===== config.mk =====
export PLATFORM = asap7
export DESIGN_NAME = radar_cycle_ctrl
export DESIGN_NICKNAME = d
export VERILOG_FILES = /design/src/rtl/radar_cycle_ctrl.sv
export SDC_FILE = /design/constraint.sdc
export NUM_CORES = 1
export LEC_CHECK = 0
export ABC_AREA = 1
export CAP_MARGIN = 0
export CORE_UTILIZATION = 40
export CORNER = BC
export DETAILED_ROUTE_END_ITERATION = 6
export DONT_BUFFER_PORTS = 1
export PLACE_DENSITY_LB_ADDON = 0.1
export SLEW_MARGIN = 0
export SYNTH_ARGS = -nofsm -noshare
export SYNTH_HDL_FRONTEND = slang
export SYNTH_SLANG_ARGS = --single-unit
export TNS_END_PERCENT = 1

===== constraint.sdc =====
# times in ps, capacitances in fF
create_clock -name CLOCK -period 220 [get_ports CLOCK]
set_input_delay 22 -clock CLOCK [delete_from_list [all_inputs] [get_ports CLOCK]]
set_output_delay 22 -clock CLOCK [all_outputs]
set_load 3 [all_outputs]

===== src/rtl/radar_cycle_ctrl.sv =====
// radar_cycle_ctrl: channel-13 radar read sequencer (gate select, settle, 15-bit serial capture, interrupt).
// Optional RADAR_DUALRAIL_CHECK_EN flags err when both rails agree on a SHIFT tick.
module radar_cycle_ctrl (
    input  logic        CLOCK,
    input  logic        rst,
    input  logic        wr_strobe,
    input  logic [3:0]  wr_data,
    input  logic        tick,
    input  logic        rin0,
    input  logic        rin1,
    input  logic        rpt_ack,
    output logic [5:0]  sel,
    output logic        rsync,
    output logic [14:0] rnrad,
    output logic        radrpt,
    output logic        busy,
    output logic        err
);
    typedef enum logic [1:0] {IDLE, SETTLE, SHIFT, DONE} state_t;

    localparam logic [3:0] SETTLE_LAST = 4'd7;
    localparam logic [3:0] SHIFT_LAST  = 4'd14;

    state_t      r_state;
    state_t      w_next;
    logic [2:0]  r_code;
    logic [3:0]  r_cnt;
    logic [14:0] r_shift;
    logic [14:0] r_rnrad;
    logic        r_radrpt;
    logic        r_err;

    logic w_active;
    logic w_code_ok;
    logic w_start;
    logic w_bad;
    logic w_abort;
    logic w_shift_tick;
    logic w_rail_err;

    assign w_active     = (r_state == SETTLE) || (r_state == SHIFT);
    assign w_code_ok    = (wr_data[2:0] != 3'd0) && (wr_data[2:0] != 3'd7);
    assign w_start      = wr_strobe && wr_data[3] && (r_state == IDLE) && w_code_ok;
    assign w_bad        = wr_strobe && wr_data[3] && (r_state == IDLE) && !w_code_ok;
    assign w_abort      = wr_strobe && !wr_data[3] && w_active;
    assign w_shift_tick = tick && (r_state == SHIFT);

`ifdef RADAR_DUALRAIL_CHECK_EN
    assign w_rail_err = w_shift_tick && (rin0 == rin1);
`else
    logic w_unused_rin0;
    assign w_unused_rin0 = rin0;
    assign w_rail_err    = 1'b0;
`endif

    always_ff @(posedge CLOCK) begin
        if (rst) r_state <= IDLE;
        else     r_state <= w_next;
    end

    // NOTE: w_next takes the current state before the case so every path assigns it and no latch is inferred.
    always_comb begin
        w_next = r_state;
        case (r_state)
            IDLE:    if (w_start) w_next = SETTLE;
            SETTLE:  if (w_abort) w_next = IDLE;
                     else if (tick && (r_cnt == SETTLE_LAST)) w_next = SHIFT;
            SHIFT:   if (w_abort) w_next = IDLE;
                     else if (tick && (r_cnt == SHIFT_LAST)) w_next = DONE;
            DONE:    w_next = IDLE;
            default: w_next = IDLE;
        endcase
    end

    // One counter serves both phases; it restarts on every state change.
    always_ff @(posedge CLOCK) begin
        if (rst) begin
            r_code   <= '0;
            r_cnt    <= '0;
            r_shift  <= '0;
            r_rnrad  <= '0;
            r_radrpt <= 1'b0;
            r_err    <= 1'b0;
        end else begin
            if (w_start) r_code <= wr_data[2:0];

            if (w_next != r_state)     r_cnt <= '0;
            else if (tick && w_active) r_cnt <= r_cnt + 4'd1;

            if (w_shift_tick) r_shift <= {r_shift[13:0], rin1};

            // Setting the interrupt outranks a coincident acknowledge.
            if (r_state == DONE) begin
                r_rnrad  <= r_shift;
                r_radrpt <= 1'b1;
            end else if (rpt_ack) begin
                r_radrpt <= 1'b0;
            end

            if (w_start)                  r_err <= 1'b0;
            else if (w_bad || w_rail_err) r_err <= 1'b1;
        end
    end

    assign busy   = w_active;
    assign sel    = w_active ? (6'd1 << (r_code - 3'd1)) : 6'd0;
    assign rsync  = w_shift_tick;
    assign rnrad  = r_rnrad;
    assign radrpt = r_radrpt;
    assign err    = r_err;

endmodule


==> results by stage <==
Run status:
- The flow ran to the end, and the final reports show no timing, DRC or antenna violations.

Placed design:
- Routability-driven placement finished with a final weighted congestion of between 0.5 and 0.6.
- Port buffering added 0 buffers.
- Detailed placement finished with a half-perimeter wire length of 305 um.
- Counting tap cells, the placed design contains a total of 269 instances.

Final layout:
- The final core utilization is about 46%.
- The share of layout cells above drive strength 1 is 37.7%.
- The number of nets at the end of the flow is 238.
- The area growth from synthesis to layout is 11.5%.
- In the final layout, the multi-input gates occupy 12.9 um^2.
- The antenna diode instance count is 0.
- Registers take ~12 um^2.
- The final-layout fill cell count is approximately 360.
- The count of non-filler cells in the finished layout is 288.

Worst setup path:
- The worst setup path is launched from a register.
- The critical path is of the reg -> out type.
- The reg-to-reg setup timing slack is around 44 ps.
- Data arrives at the worst endpoint at 190 ps.
- The data required time of the critical path is 198 ps.
- The type of element capturing the critical path is a primary output.
- The maximum fanout along the worst path is 4.

STA:
- The post-route clock period utilization is 96.3%.
- The actual slew at the worst max-slew pin is 95.3 ps.
- The final-layout worst hold slack is 0.998 ps.
- Setup total negative slack on the finished layout was measured at 0 ps.
- Setup repair after global routing left no endpoint under its margin.
- The fmax is 4720 MHz.
- The final number of max-transition violations is 0.
- In this run the tightest slew margin relative to its limit is 70.2%.
- Setup violations remaining at the end of the flow were counted as 0.
- On the final layout, the worst clock skew is 3.29 ps.
- The shortest clock period the worst path allows after layout is 212 ps.
- The count of endpoints failing hold in the final timing report came to 0.

Floorplan:
- The vertical extent of the die is 10.3 um.
- The effective utilization at floorplan is 41.0%.
- The row count is 30.
- The core region is about 66 um^2.
- 36 I/O pins were placed.
- The floorplan step set the die width to 10.3 um.
- The floorplan step defined a die boundary enclosing 105 um^2.

Global route:
- The via count of the first global-routing pass was 1,630.
- The total global routing overflow is 0.
- In the global route stage, overall resource usage came out at 5.31%.
- The first global-routing pass estimated 702 um of wire.
- Entering global routing, the biggest net connects 20 pins.

Synthesis:
- The number of synthesis warnings is 1.
- The commonest register cell after synthesis is DFFHQNx1_ASAP7_75t_R.
- The post-synthesis instance total is roughly 220.
- The synthesized netlist contains 22 unique library cells.
- The share of synthesized flip-flops with an asynchronous set or reset is 0%.
- The post-synthesis instance area is 27.3 um^2.
- In this run, synthesis produced a sequential element count of approximately 40.
- The proportion of synthesized chip area in sequential cells is around 44%.
- The post-synthesis net count is 226.
- Averaged over all synthesized cells, the footprint is 0.127 um^2.

Detailed routing:
- After detailed routing, the number of remaining DRC violations is 0.
- In the routed layout, each cell is associated on average with a via count of between 5 and 6.
- The first routing iteration left 18 violations.
- The routed wire length is 421 um.
- The number of routed nets with antenna violations is 0.
- The total via count in the routed design is 1,666.
- Dividing the detail-routed wire length by the instance count gives ~1.5 um.
- The first TritonRoute pass finished after 2 iterations.

Pwr:
- Summed over all cells, the static leakage comes to 18.9 nW.
- The total power is 466 uW.
- Across the VDD grid, the largest voltage drop is between 3000 and 4000 uV.
- The areal power density over the cells is 15,300 nW/um^2.

CTS:
- Clock-pin slew was measured on the worst setup and hold paths at between 20 and 30 ps.
- Counting every sink on the clock net gives 41.
- TritonCTS built the clock tree.
- In this run the number of H-tree levels came out at 2.
- The root buffer cell is BUFx2_ASAP7_75t_R.
- Clock tree synthesis inserted a total of 5 buffers.
- The insertion delay of the later-clocked pin in the worst-skew pair is 38 ps.
- No sink is reached through more buffers than the 2 on the longest clock path.

Hold path:
- The classification of the worst-slack hold path is in -> reg.

Job:
- The tool flagged a number of max-cap violations equal to 0.
[through the flow]
stage / cell area (um^2) / setup slack, ps
finish: 30.4 / 8.18
global route: 30.4 / 0.269
global placement: 28.5 / 37.4
detailed placement: 28.5 / 35.1
CTS: 29.7 / 0.569
floorplan: 27.3 / 52.4
[state kept, by name, indices dropped and copies added, names as in the netlist]
signal,cells
err,1
r_cnt,4
r_code,3
r_shift,15
r_state,2
radrpt,1
rnrad,15
[worst paths after layout]
check	endpoint	startpoint	cells after the start
max	sel[0]	r_state[0]	7
min	r_state[0]	rst	2
max reg2reg	r_cnt[2]	r_state[0]	9
min reg2reg	r_shift[3]	r_shift[2]	1
[final cells by class]
| cell class | instances | area share, % |
|---|---|---|
| Clock inverter | 1 | 0.240 |
| Tap cell | 60 | 5.75 |
| Multi-Input combinational cell | 119 | 42.3 |
| Inverter | 47 | 7.19 |
| Sequential cell | 41 | 39.4 |
| Clock buffer | 7 | 1.82 |
| Timing Repair Buffer | 13 | 3.31 |
[cell families (layout without fill, tap and decap cells)]
kind of cell              count (synthesis)  after routing  share of synthesized area [%]
DFF                                      41             41                           43.9
AOI/OAI and AO/OA                        77             77                           29.4
xor gates and xnor gates                  3              3                           1.82
buffers and inverters                    55             68                           10.4
and+or+nand+nor                          39             39                           14.5
[synthesized netlist by cell type (3+ instances only)]
library cell / count / area [um^2]
AND3x1_ASAP7_75t_R: 7 / 0.612
NAND2x2_ASAP7_75t_R: 5 / 0.729
NAND2x1_ASAP7_75t_R: 9 / 0.787
OAI21x1_ASAP7_75t_R: 5 / 0.583
AND2x2_ASAP7_75t_R: 3 / 0.262
AO21x1_ASAP7_75t_R: 13 / 1.14
DFFHQNx1_ASAP7_75t_R: 41 / 12.0
AOI21x1_ASAP7_75t_R: 16 / 1.87
OA21x2_ASAP7_75t_R: 41 / 4.18
BUFx2_ASAP7_75t_R: 6 / 0.437
INVx1_ASAP7_75t_R: 43 / 1.88
NOR2x1_ASAP7_75t_R: 11 / 0.962
[power by group]
group	internal (mW)	total (mW)	switching (mW)
clock	0.0500	0.142	0.0920
combinational	0.0165	0.0385	0.0220
sequential	0.282	0.285	0.00299
[cell usage in the layout, fill, tap and decap left out]
cell type / synthesis / routed
INVx1_ASAP7_75t_R: 43 / 42
OA21x2_ASAP7_75t_R: 41 / 41
DFFHQNx1_ASAP7_75t_R: 41 / 40
AOI21x1_ASAP7_75t_R: 16 / 16
BUFx2_ASAP7_75t_R: 6 / 15
AO21x1_ASAP7_75t_R: 13 / 13
NOR2x1_ASAP7_75t_R: 11 / 10
NAND2x1_ASAP7_75t_R: 9 / 9
NAND2x2_ASAP7_75t_R: 5 / 5
OAI21x1_ASAP7_75t_R: 5 / 5
AND3x1_ASAP7_75t_R: 7 / 4
BUFx3_ASAP7_75t_R: 1 / 4
INVx3_ASAP7_75t_R: 2 / 3
NOR2x2_ASAP7_75t_R: 2 / 3
AND3x4_ASAP7_75t_R: 0 / 3
AND2x2_ASAP7_75t_R: 3 / 3
INVx2_ASAP7_75t_R: 1 / 2
OA211x2_ASAP7_75t_R: 2 / 2
NAND3x1_ASAP7_75t_R: 2 / 2
XOR2x2_ASAP7_75t_R: 2 / 2
INVx4_ASAP7_75t_R: 1 / 1
XOR2x1_ASAP7_75t_R: 1 / 1
BUFx4f_ASAP7_75t_R: 0 / 1
DFFHQNx2_ASAP7_75t_R: 0 / 1
[repair_timing]
action,in CTS,in global routing
setup buffers,0,2
setup endpoints to repair,0,7
hold buffers,8,1
resized for setup,0,9
hold endpoints to repair,18,1
[critical path, stage by stage, from the launching register on]
cell and delay [ps]:
DFFHQNx1_ASAP7_75t_R 50, INVx3_ASAP7_75t_R 14, NOR2x2_ASAP7_75t_R 14, INVx3_ASAP7_75t_R 9, NAND2x2_ASAP7_75t_R 13, INVx2_ASAP7_75t_R 11
NOR2x2_ASAP7_75t_R 11, AND3x4_ASAP7_75t_R 25
[layer usage]
| metal | track usage (%) | routed length [um] |
|---|---|---|
| M2 | 10.6 | 162 |
| M3 | 10.8 | 201 |
| M4 | 2.99 | 42 |
| M5 | 1.49 | 15 |
| M6 | 0 | 0 |
| M7 | 0 | 0 |
Note: power is estimated with default switching activity, not from simulation.
